File: config.mk
export PLATFORM = ihp-sg13g2
export DESIGN_NAME = z_run_length_encoder
export DESIGN_NICKNAME = d
export VERILOG_FILES = /design/src/rtl/z_run_length_encoder.sv
export SDC_FILE = /design/constraint.sdc
export NUM_CORES = 1
export LEC_CHECK = 0
export BUFFER_PORTS_ARGS = -buffer_cell sg13g2_buf_2
export CORE_UTILIZATION = 40
export CTS_CLUSTER_DIAMETER = 150
export DETAILED_ROUTE_END_ITERATION = 12
export PLACE_DENSITY_LB_ADDON = 0.05
export SYNTH_ARGS = -nofsm -noshare
export SYNTH_HDL_FRONTEND = slang
export SYNTH_SLANG_ARGS = --single-unit
export TNS_END_PERCENT = 5
File: constraint.sdc
create_clock -name clock -period 1.45 [get_ports clock]
set_input_delay 0.0725 -clock clock [delete_from_list [all_inputs] [get_ports clock]]
set_output_delay 0.0725 -clock clock [all_outputs]
set_load 0.02 [all_outputs]
File: src/rtl/z_run_length_encoder.sv
// Run-length encoder for a sampled bit stream: closes runs into {value, length}
// records and queues them in a small FIFO with a sticky drop flag.
module z_run_length_encoder #(
    parameter int CNT_W = 8,
    parameter int DEPTH = 4
) (
    input  logic                     clock,
    input  logic                     reset,
    input  logic                     z,
    input  logic                     in_en,
    input  logic                     flush,
    output logic                     out_valid,
    input  logic                     out_ready,
    output logic                     out_value,
    output logic [CNT_W-1:0]         out_len,
    output logic [$clog2(DEPTH):0]   occupancy,
    output logic                     overflow
);

    localparam int               AW     = $clog2(DEPTH);
    localparam logic [CNT_W-1:0] MAXLEN = '1;
    localparam logic [AW:0]      FULL   = (AW+1)'(DEPTH);

    logic             run_active_q, run_active_d;
    logic             run_val_q, run_val_d;
    logic [CNT_W-1:0] run_len_q, run_len_d;
    logic [AW-1:0]    wr_ptr_q, rd_ptr_q;
    logic [AW:0]      occ_q, occ_d;
    logic             overflow_q;

    logic             val_mem_q [DEPTH];
    logic [CNT_W-1:0] len_mem_q [DEPTH];

    logic             push;
    logic             pop;
    logic             wr_en;
    logic             full;

    // Run tracking: decides whether this edge closes a run and what the new run looks like.
    always_comb begin
        run_active_d = run_active_q;
        run_val_d    = run_val_q;
        run_len_d    = run_len_q;
        push         = 1'b0;
        if (flush) begin
            push = run_active_q;
            if (in_en) begin
                run_active_d = 1'b1;
                run_val_d    = z;
                run_len_d    = CNT_W'(1);
            end else begin
                run_active_d = 1'b0;
            end
        end else if (in_en) begin
            if (!run_active_q) begin
                run_active_d = 1'b1;
                run_val_d    = z;
                run_len_d    = CNT_W'(1);
            end else if (z == run_val_q) begin
                if (run_len_q == MAXLEN) begin
                    // Saturated run is emitted and continues as a fresh run of the same value.
                    push      = 1'b1;
                    run_len_d = CNT_W'(1);
                end else begin
                    run_len_d = run_len_q + CNT_W'(1);
                end
            end else begin
                push      = 1'b1;
                run_val_d = z;
                run_len_d = CNT_W'(1);
            end
        end
    end

    // A push into a full FIFO is still accepted when the head leaves on the same edge.
    always_comb begin
        full  = (occ_q == FULL);
        pop   = out_valid && out_ready;
        wr_en = push && (!full || pop);
        occ_d = occ_q;
        if (wr_en && !pop) begin
            occ_d = occ_q + (AW+1)'(1);
        end else if (!wr_en && pop) begin
            occ_d = occ_q - (AW+1)'(1);
        end
    end

    always_ff @(posedge clock or posedge reset) begin
        if (reset) begin
            run_active_q <= 1'b0;
            run_val_q    <= 1'b0;
            run_len_q    <= '0;
            wr_ptr_q     <= '0;
            rd_ptr_q     <= '0;
            occ_q        <= '0;
            overflow_q   <= 1'b0;
        end else begin
            run_active_q <= run_active_d;
            run_val_q    <= run_val_d;
            run_len_q    <= run_len_d;
            occ_q        <= occ_d;
            if (wr_en) begin
                wr_ptr_q <= wr_ptr_q + AW'(1);
            end
            if (pop) begin
                rd_ptr_q <= rd_ptr_q + AW'(1);
            end
            if (push && full && !pop) begin
                overflow_q <= 1'b1;
            end
        end
    end

    always_ff @(posedge clock) begin
        if (wr_en) begin
            val_mem_q[wr_ptr_q] <= run_val_q;
            len_mem_q[wr_ptr_q] <= (push && run_len_q == MAXLEN && in_en && !flush && z == run_val_q)
                                   ? MAXLEN : run_len_q;
        end
    end

    // Head fields are masked while empty so reset and idle both present zeros.
    assign out_valid = (occ_q != '0);
    assign out_value = out_valid & val_mem_q[rd_ptr_q];
    assign out_len   = out_valid ? len_mem_q[rd_ptr_q] : '0;
    assign occupancy = occ_q;
    assign overflow  = overflow_q;

endmodule

Yosys cells after proc, flatten, opt, wreduce, memory -nomap -nowiden:

Memory sizes are Yosys's and may differ from the RTL's.
Cells that the tools add are included.

* register bits: 18
* bits in writable memories: 36
* input bits: 6
* output and inout bits: 14
* word-level logic and storage cells: 63
* memories kept: 2

Memories
* len_mem_q: depth 4, width 8, read ports 1, clocked after Yosys merged registers in 0, wr ports 1, line 32 `logic [CNT_W-1:0] len_mem_q [DEPTH];`
* val_mem_q: depth 4, width 1, read ports 1, clocked after Yosys merged registers in 0, wr ports 1, line 31 `logic val_mem_q [DEPTH];`

* add/sub/neg operators: 5
* equality and inequality tests: 4
* muxes and demuxes: 25
* bitwise logic cells: 1
* reductions and logical operators: 19

Operators by type and width (number)
* 8-bit two-way mux: 8
* 1-bit two-way mux: 15
* 1-bit logical AND: 10
* 8-bit by 1-bit adder with 8-bit output (second input constant): 1
* 8-bit equality test (second input constant): 1
* 3-bit two-way mux: 2
* 2-bit by 1-bit adder with 2-bit output (second input constant): 2
* 1-bit zero test: 4
* 2-bit nonzero test: 2
* 3-bit by 1-bit adder with 3-bit output (second input constant): 1
* 3-bit equality test (second input constant): 1
* 3-bit inequality test (second input constant): 1
* 3-bit nonzero test: 1
* 3-bit by 1-bit subtractor with 3-bit output (second input constant): 1
* 2-bit AND reduction: 1
* 1-bit AND: 1
* 1-bit equality test: 1
* 1-bit logical OR: 1

Longest topological paths before layout:

Gate-level depths: netlist of the first run.

* depth in word-level cells: 11
* gate-level depth with buffers: 8
* mapped depth without buffers: 5

Least setup slack after synthesis of the first run:

Ideal clock, no wire load.

* path kind: register to register
* start point: register run_len_q[3]
* end point: memory len_mem_q[0][3]
* data arrival time: 1.123 ns
* required time: 1.328 ns
* slack: 0.204 ns
* cell stages (with the launch flop): 8
* buffers on the path: 2
* cells stage by stage: dfrbpq_1 -> and4_1 -> a221oi_1 -> buf_4 -> or3_2 -> nor3_2 -> buf_8 -> mux2_1

* word-level cells in the longest chain between the ends: 11
* elaborated cells between the ends (all ways): 14
* those cells by class: eq/ne (1); mux (8); reduce/logical (5)

Ends and longest elaborated chain
* start, declared: line 26 `logic [CNT_W-1:0] run_len_q, run_len_d;`
* start signal, assigned: line 100 `run_len_q <= run_len_d;`
* 8-bit equality test: line 60, 117
* 1-bit two-way mux: line 60 `if (run_len_q == MAXLEN) begin`
* 1-bit two-way mux: line 59 `end else if (z == run_val_q) begin`
* 1-bit two-way mux: line 55 `if (!run_active_q) begin`
* 1-bit two-way mux: line 54 `end else if (in_en) begin`
* 1-bit two-way mux: line 45 `if (flush) begin`
* 1-bit logical AND (4 in series): line 117 `len_mem_q[wr_ptr_q] <= (push && run_len_q == MAXLEN && in_en && !flush && z == run_val_q)`
* 8-bit two-way mux: line 118 `? MAXLEN : run_len_q;`
* end, declared: line 32

Several ways; a longest one is shown, not always the timed one.

Final worst setup path of the first run:

* start point: register run_len_q[5]
* end point: memory len_mem_q[2][5]

The elaborated chain is that of the path after synthesis.

==> results.md, run 1 <==
- Status: finished, final reports clean
- Netlist Area Pre-Place: 0.00475 mm^2
- Ports: 20
- CP endpoint kind: flop
- Std-Cell Rows: 28
- Reg-to-Reg End: len_mem_q[2][5]$_DFFE_PP_
- Slew Limit Fails: 0
- Hold path startpoint: in_en
- Synthesis-stage register bit count: 54
- Clk root buf: buf_4
- CTS resizes: 0
- TNS Setup: 0 ns
- Fillcell total: around 690
- Longest Clk Path Bufs: 2
- Period minus WS final: around 1.3 ns
- Final Hold Fails: 0
- CP Buf/Inv Count: 1
- All-Layer GR Usage: 0.0529
- Crit Reg-Reg Startpoint: run_len_q[5]$_DFFE_PP0P_
- Simple-Gate Fraction of Synth Area: 0.113
- Period utilization: 0.908
- Min-Delay Endpoint: run_len_q[7]$_DFFE_PP0P_
- Clock Latency Late Sink: between 0.2 and 0.25 ns
- R2R setup slack: 0.13 ns
- Largest fanout on the critical path: 6
- Die W: 144 um
- CP max-delay cell: or3_2
- Max-cap viol count: 0
- Total power: around 4.4 mW
- N_diodes: 0
- Max-fanout violation count: 0
- Well Taps: 0
- Vias/cell: 5.64
- Synth Flop Type: dfrbpq_1
- Max H-tree Level: 3
- Share of layout cells above drive strength 1: 0.145
- Library cells used by synthesis: 31
- Largest net degree at the start of global routing: 9
- Hold Path Class: in -> reg
- RSZ-0062 raised after global routing: no
- DR iter-0 viols: 30
- Remaining DRCs: 0
- CP max stage delay: 0.22 ns
- First-pass GRT wire length: 11600 um
- Fmax: 760 MHz
- # hold bufs at CTS: 0
- CP Cell Sequence: and4_1 > a221oi_1 > or3_2 > nor3_2 > buf_2 > mux2_1
- Vias in the first global route: 1778
- Placed wire-length estimate: 5350 um
- Drt pass-1 iters: 4
- Initial antenna violation count: 0
- PwrDens: 819 mW/mm^2
- Worst Hold Depth: 2
- Worst-path clk slew: 0.05 ns
- Crit path depth: 6
- Gp weighted congestion: 0.496
- Sequential fraction of the synthesis area: 0.557
- Mux contribution to synthesized area: 0.218
- Lkg Pwr: 401 nW
- Worst slew margin: 0.858
- Initial Util: 0.414
- Synth Area per Inst: ~24 um^2
- CP top delay family: simple AND/OR/NAND/NOR gates
- Mapped Cells: 201
- Largest family of logic cells by synthesized area: multiplexers
- Core Box Area: roughly 0.011 mm^2
- Compound-gate portion of the synthesized area: 0.0363
- Internal power: 3.43 mW
- Net Sw Frac: 0.225
- Startpoint types: flop
- Peak supply drop: 11.6 mV
- Area Growth Syn to Fin: 13.8%
- Setup-failing EPs final: 0
- Vias: ~1600
- Nets: 289
- Worst Skew: roughly 0.0062 ns
- WL final: between 7000 and 8000 um
- Critical Setup Path Class: reg -> reg
- # Post-CTS Setup Buffers: 0
- FF/Latch Area: 0.00265 mm^2
- GRT overflow: 0
- Wire length per cell: 25.7 um
- Gate power share: 0.285
- XOR/XNOR share of the synthesized area: 0.0306
- Routed Antenna Nets: 0
- CTS tree: done
- Die ar.: ~0.021 mm^2
- Critical Path AT: roughly 1.4 ns
- Sw Pwr: 995 uW
- # port buffers: 19
- R2R depth: 6
- Multi-input gate area: about 0.0019 mm^2
- Clock network power share: 0.125
- Worst Path Required: roughly 1.6 ns
- Worst-Margin Slew: 0.357 ns
- Yosys warnings: 1
- Seq pwr share: 0.590
- Total CTS buffers: 9
- Clock sink count: 54
- Die Ht: ~140 um
[layer usage]
metal / routed length, um / track usage / vias to the layer above
Metal5: 0 / 0 / -
Metal4: 51 / 0 / 0
Metal3: 3440 / 0.0893 / 9
Metal2: 3790 / 0.126 / 696
Metal1: - / - / 892
[kinds of logic (layout without fill, tap and decap cells)]
logic type	count (synthesis)	in the layout
AND/OR/NAND/NOR	55	55
other	1	36
XOR/XNOR	10	10
buffers and inverters	18	65
multiplexers	47	47
AO/OA/AOI/OAI	16	16
flip-flops	54	54
[metrics by stage]
stage          std cells  area [um^2]  utilization  setup WS [ns]  hold slack, ns
2_1_floorplan        236         5000            -          0.204           0.144
4_1_cts              283         5410        0.471          0.102          0.0356
6_report             283         5410        0.471          0.134          0.0479
5_1_grt              283         5410        0.471        0.00912          0.0297
3_5_place_dp         272         5260        0.458          0.126           0.277
3_3_place_gp         272         5260        0.458          0.128           0.276
[registers in the layout (all words and copies together), names as in the netlist]
register / count
len_mem_q: 32
run_len_q: 8
val_mem_q: 4
occupancy: 3
rd_ptr_q: 2
wr_ptr_q: 2
overflow: 1
run_active_q: 1
run_val_q: 1
[worst max path at each step]
stage | startpoint | end | slack (ns)
after CTS | run_len_q[5]$_DFFE_PP0P_ | len_mem_q[2][0]$_DFFE_PP_ | 0.10
final | run_len_q[5]$_DFFE_PP0P_ | len_mem_q[2][5]$_DFFE_PP_ | 0.13
after floorplan | run_len_q[3]$_DFFE_PP0P_ | len_mem_q[0][3]$_DFFE_PP_ | 0.20
after detailed placement | run_len_q[6]$_DFFE_PP0P_ | len_mem_q[2][0]$_DFFE_PP_ | 0.13
after global routing | occupancy[2]$_DFFE_PP0P_ | len_mem_q[2][0]$_DFFE_PP_ | 0.009
after global placement | occupancy[2]$_DFFE_PP0P_ | len_mem_q[2][0]$_DFFE_PP_ | 0.13
[worst reg2reg max path, delay by kind of cell (launching register included)]
family	cells	stage delay (ns)
AO/OA/AOI/OAI	1	0.12
buffers and inverters	1	0.19
flip-flops	1	0.19
multiplexers	1	0.18
AND/OR/NAND/NOR	3	0.52
[cell usage in the layout (no fill, tap or decap), drive strengths merged, types with 4 or more instances in the layout]
cell type  count
xnor2          6
inv            9
dfrbpq        54
buf           56
a21oi          5
and2          13
mux4           9
mux2          38
and3           4
nand2          5
o21ai          5
xor2           4
nor2          14
or3            4
nor3           4
tiehi         36
[synthesized netlist by cell type (4+ instances only)]
cell / n / share of area
nand2_1: 5 / 0.0076
o21ai_1: 5 / 0.0095
a21oi_1: 5 / 0.0095
buf_8: 5 / 0.025
dfrbpq_1: 54 / 0.56
and3_1: 4 / 0.011
nor2_1: 14 / 0.021
xor2_1: 4 / 0.012
and2_1: 13 / 0.025
mux4_1: 9 / 0.072
xnor2_1: 6 / 0.018
buf_1: 5 / 0.0076
inv_1: 7 / 0.0080
mux2_1: 37 / 0.14
[cell type report]
class,count,share of cell area
inverter,7,0.00705
tie,36,0.0483
clock inverter,2,0.00201
multi-input combinational,128,0.350
timing repair buffer,47,0.0795
clock buffer,9,0.0242
sequential,54,0.489
[power by group through the flow]
stage          registers (mW)  clock network (mW)  logic [mW]
2_1_floorplan            2.61                   0       0.986
3_3_place_gp             2.65                   0        1.27
3_5_place_dp             2.65                   0        1.27
4_1_cts                  2.62               0.574        1.29
5_1_grt                  2.65               0.632        1.38
6_report                 2.61               0.553        1.26
Note: power is estimated with default switching activity, not from simulation.
==> run 2: changes to the inputs <==
BUFFER_PORTS_ARGS = not set   (was -buffer_cell sg13g2_buf_2)
DONT_BUFFER_PORTS = 1   (was not set)
==> run 2 against run 1 <==
Against the previous run:
- final area is 2.1% lower
- highest routed layer unchanged
- clock skew down 0.0012 ns
- sequential power is essentially flat
- fmax fell by 1.9%
- hold slack worse by 0.022 ns
- cell count shrank 6.7%
==> results.md, run 2 (synthesized netlist as in run 1, its figures left out) <==
- Nets: between 200 and 300
- DR iter-0 viols: 76
- Largest net degree at the start of global routing: 9
- # port buffers: 0
- GRT overflow: 0
- Gp weighted congestion: 0.482
- Drt pass-1 iters: 4
- Period minus WS final: 1.34 ns
- Gate power share: 0.270
- Worst Skew: 0.00495 ns
- Well Taps: 0
- Total CTS buffers: 9
- Vias/cell: 6.04
- Status: finished, final reports clean
- Worst slew margin: 0.851
- Routed Antenna Nets: 0
- PwrDens: ~820 mW/mm^2
- Lkg Pwr: 416 nW
- WL Metal4: 36 um
- Most frequent cells in the layout: 53 x dfrbpq_1, 37 x mux2_1, 36 x tiehi, 15 x buf_1, 14 x nor2_1
- Final Hold Fails: 0
- All-Layer GR Usage: 0.0524
- Net Sw Frac: 0.224
- Max-fanout violation count: 0
- Internal power: roughly 3.4 mW
- Fmax: approximately 750 MHz
- Worst-Margin Slew: 0.373 ns
- Initial antenna violation count: 0
- # Post-CTS Setup Buffers: 0
- Max reg flops: 32
- Worst Hold Depth: 2
- Placed wire-length estimate: between 5000 and 6000 um
- Hold Path Class: in -> reg
- R2R depth: 6
- Critical Setup Path Class: reg -> reg
- Fillcell total: 652
- Ports: 20
- Die ar.: 0.0207 mm^2
- Period utilization: 0.925
- Clk root buf: buf_4
- Max-cap viol count: 0
- Clock network power share: 0.122
- CTS tree: done
- Wire length per cell: 28.1 um
- CP endpoint kind: flop
- Setup-failing EPs final: 0
- Seq pwr share: 0.609
- Vias: 1595
- Slew Limit Fails: 0
- Commonest non-fill, non-tap cell in the layout: dfrbpq_1
- Total power: 4.34 mW
- R2R setup slack: 0.11 ns
- Area Growth Syn to Fin: 11.4%
- Critical Path AT: between 1 and 1.5 ns
- Max H-tree Level: 3
- Wire length on Metal2: 4080 um
- Die Ht: 144 um
- Initial Util: 0.414
- Biggest register: len_mem_q
- Largest registers: len_mem_q (32), run_len_q (8), val_mem_q (4)
- WL final: between 7000 and 8000 um
- Core Box Area: 0.0115 mm^2
- Startpoint types: flop
- Std-Cell Rows: 28
- Worst-path clk slew: 0.05 ns
- Sw Pwr: 969 uW
- Clock Latency Late Sink: 0.23 ns
- Largest fanout on the critical path: 6
- Vias in the first global route: about 1700
- TNS Setup: 0 ns
- Share of layout cells above drive strength 1: 0.102
- Remaining DRCs: 0
- Clock sink count: 54
- First-pass GRT wire length: between 10000 and 15000 um
- Peak supply drop: 4.10 mV
- Worst Path Required: roughly 1.6 ns
- Longest Clk Path Bufs: 2
- Metal3 wire len: 3290 um
- Die W: 144 um
- N_diodes: 0
run 2: cell types whose count changed in the layout (fill, tap and decap cells not counted):
cell and delta:
nor3_1 -1, buf_4 +1, dlygate4sd3_1 +4, buf_2 -17
dfrbpq_2 +1, buf_1 -7, dfrbpq_1 -1, nor3_2 +1
run 2: what timing repair did:
action,CTS,global route
hold buffers,3,1
endpoints found under the hold margin,4,1
endpoints found under the setup margin,0,20
resized for setup,0,6
run 2: stage by stage:
stage / area [um^2] / util / hold WS [ns] / std cells / worst slack [ns]
final: 5290 / 0.461 / 0.0257 / 264 / 0.108
after global routing: 5290 / 0.461 / 0.0112 / 264 / -0.00610
after CTS: 5250 / 0.458 / 0.00450 / 263 / 0.0138
after detailed placement: 5060 / 0.441 / 0.154 / 249 / 0.0362
after global placement: 5060 / 0.441 / 0.155 / 249 / 0.0588
after floorplan: 5000 / - / 0.144 / 236 / 0.204
run 2: path summary, 6_finish.rpt:
kind | from | endpoint
min in group asynchronous | reset | occupancy[0]$_DFFE_PP0P_
worst max register to register | run_len_q[7]$_DFFE_PP0P_ | val_mem_q[2]$_DFFE_PP_
worst min register to register | len_mem_q[2][3]$_DFFE_PP_ | len_mem_q[2][3]$_DFFE_PP_
worst max-delay path | run_len_q[7]$_DFFE_PP0P_ | val_mem_q[2]$_DFFE_PP_
max in group asynchronous | reset | run_len_q[4]$_DFFE_PP0P_
worst min-delay path | out_ready | rd_ptr_q[0]$_DFFE_PP0P_
run 2: routing by layer:
layer   track usage  share of wire  vias to the layer above
Metal1            -              -                      851
Metal2        0.133           0.55                      726
Metal3       0.0826           0.44                       18
Metal4            0         0.0049                        0
Metal5            0              0                        -
run 2: power groups by stage:
stage	Sequential [mW]	Combinational [mW]	Clock, mW
6_report	2.64	1.17	0.528
2_1_floorplan	2.61	0.986	0
4_1_cts	2.65	1.18	0.552
5_1_grt	2.67	1.26	0.610
3_5_place_dp	2.68	1.17	0
3_3_place_gp	2.67	1.15	0
run 2: critical path, cell delays in order (launching register included):
cell      delay [ns]
dfrbpq_1        0.23
and4_1          0.20
a221oi_1        0.13
or3_2           0.23
nor3_2          0.11
buf_2           0.15
mux2_1          0.18
run 2: final cells by class:
type	count	area, um^2	share of cell area
repair buffers	28	305	0.0576
clock buffers	9	131	0.0247
tie cells	36	261	0.0494
inverters	7	38.1	0.00720
flip-flops and latches	54	2650	0.500
clock inverters	2	10.9	0.00206
multi-input cells	128	1900	0.359
==> run 3: changes to the inputs <==
GPL_ROUTABILITY_DRIVEN = 0   (was not set)
PLACE_DENSITY_LB_ADDON = not set   (was 0.05)
==> run 3 against run 2 <==
Against the previous run:
- wire length decreased by 4.7%
- sequential power about the same
- flip-flop and latch count is the same
- critical path type unchanged
- critical endpoint is now len_mem_q[3][1]$_DFFE_PP_
==> results.md, run 3 (synthesized netlist as in run 1, its figures left out) <==
- Status: finished, final reports clean
- Largest fanout on the critical path: 6
- Vias in the first global route: roughly 1700
- FF/Latch Area: 0.00265 mm^2
- Biggest register: len_mem_q
- Clk root buf: buf_4
- CTS tree: done
- All-Layer GR Usage: 0.0507
- Longest Clk Path Bufs: 2
- Commonest non-fill, non-tap cell in the layout: dfrbpq_1
- Min-Delay Endpoint: occupancy[1]$_DFFE_PP0P_
- Largest registers: len_mem_q (32), run_len_q (8), val_mem_q (4)
- Max-fanout violation count: 0
- Share of layout cells above drive strength 1: 0.0858
- Well Taps: 0
- Core Util, Final: 0.458
- Clock Latency Late Sink: 0.23 ns
- Worst slew margin: 0.850
- Critical Setup Path Class: reg -> reg
- Fmax: 744 MHz
- Reg-to-Reg End: len_mem_q[3][1]$_DFFE_PP_
- Initial antenna violation count: 0
- Nets: 274
- Metal3 wire len: 3290 um
- Remaining DRCs: 0
- Worst Hold Depth: 3
- Std-Cell Rows: 28
- Worst-path clk slew: 0.05 ns
- Startpoint types: flop
- Total CTS buffers: 9
- PwrDens: 817 mW/mm^2
- Most frequent cells in the layout: 53 x dfrbpq_1, 37 x mux2_1, 36 x tiehi, 22 x buf_1, 14 x nor2_1
- R2R depth: 7
- Largest net degree at the start of global routing: 9
- Critical Path Source: run_len_q[6]$_DFFE_PP0P_
- First-pass GRT wire length: 11100 um
- WL Metal4: between 80 and 90 um
- Lkg Pwr: 415 nW
- CP endpoint kind: flop
- Die W: about 140 um
- Hold path startpoint: out_ready
- Final Hold Fails: 0
- WL final: 7060 um
- Routed Antenna Nets: 0
- GRT overflow: 0
- Finished Cell Area: approximately 0.0053 mm^2
- N_diodes: 0
- Clock sink count: 54
- Max-cap viol count: 0
- Core Box Area: ~0.011 mm^2
- RSZ-0062 raised after global routing: no
- Placed wire-length estimate: 5300 um
- Total power: 4.30 mW
- Worst-Margin Slew: approximately 0.37 ns
- Peak supply drop: 7.22 mV
- CP max stage delay: about 0.19 ns
- Post-DP Area: 0.00504 mm^2
- Slew Limit Fails: 0
- Wire length per cell: 26.3 um
- Max H-tree Level: 3
- Area Growth Syn to Fin: 10.7%
- Hold slack: around 0.030 ns
- DR iter-0 viols: 52
- Multi-input gate area: 0.00189 mm^2
- Max reg flops: 32
- Initial Util: 0.414
- Hold Path Class: in -> reg
- TNS Setup: 0 ns
- R2R setup slack: between 0.1 and 0.15 ns
- Ports: 20
- Critical Path AT: 1.46 ns
- Worst Path Required: about 1.6 ns
- CP Cell Sequence: and4_1 > a221oi_1 > buf_1 > nor3_2 > and3_1 > buf_2 > mux2_1
- Fillcell total: between 600 and 700
- Vias/cell: 5.69
- Worst Skew: 0.00446 ns
- Vias: between 1500 and 2000
- Drt pass-1 iters: 4
- Die Ht: 144 um
- Wire length on Metal2: 3680 um
- Crit Reg-Reg Startpoint: run_len_q[6]$_DFFE_PP0P_
- Period utilization: 0.927
- Die ar.: about 0.021 mm^2
- Setup-failing EPs final: 0
- CP max-delay cell: dfrbpq_1
- # port buffers: 0
- Period minus WS final: 1.34 ns
run 3: critical path: cells and delay by family, from the launching register on:
family	cells	cell delay [ns]
AO/OA/AOI/OAI	1	0.12
buffers and inverters	2	0.27
flip-flops	1	0.19
multiplexers	1	0.19
AND/OR/NAND/NOR	3	0.46
run 3: timing repair:
| action | CTS | global route |
|---|---|---|
| endpoints found under the hold margin | 5 | 1 |
| setup endpoints to repair | 0 | 1 |
| resized for setup | 0 | 1 |
| hold buffers | 3 | 1 |
| setup buffers | 0 | 1 |
run 3: how the worst max path moves through the flow:
stage	endpoint	slack [ns]	cells past startpoint
2_1_floorplan	len_mem_q[0][3]$_DFFE_PP_	0.20	7
3_3_place_gp	occupancy[1]$_DFFE_PP0P_	0.11	6
3_5_place_dp	occupancy[1]$_DFFE_PP0P_	0.09	6
4_1_cts	occupancy[1]$_DFFE_PP0P_	0.07	6
5_1_grt	len_mem_q[3][6]$_DFFE_PP_	0.02	7
6_report	len_mem_q[3][1]$_DFFE_PP_	0.11	7
run 3: power breakdown:
part           switching, mW  total, mW  internal (mW)
registers              0.176       2.63           2.45
clock network          0.308      0.541          0.233
logic                  0.475       1.13          0.654
total                  0.959       4.30           3.34
run 3: layer usage:
layer,share of wire,track usage,up-vias
Metal5,0,0,-
Metal4,0.012,0,0
Metal3,0.47,0.0861,12
Metal2,0.52,0.120,647
Metal1,-,-,866
run 3: per-stage QoR:
stage	setup WS, ns	std cells
global route	0.0165	268
floorplan	0.204	236
finish	0.106	268
CTS	0.0663	266
global placement	0.110	252
detailed placement	0.0850	252
run 3: layout make-up:
class | instances | area share
clock buffer | 9 | 0.0248
clock inverter | 2 | 0.00207
inverter | 7 | 0.00725
multi-input combinational | 128 | 0.360
sequential | 54 | 0.503
tie | 36 | 0.0497
timing repair buffer | 32 | 0.0531
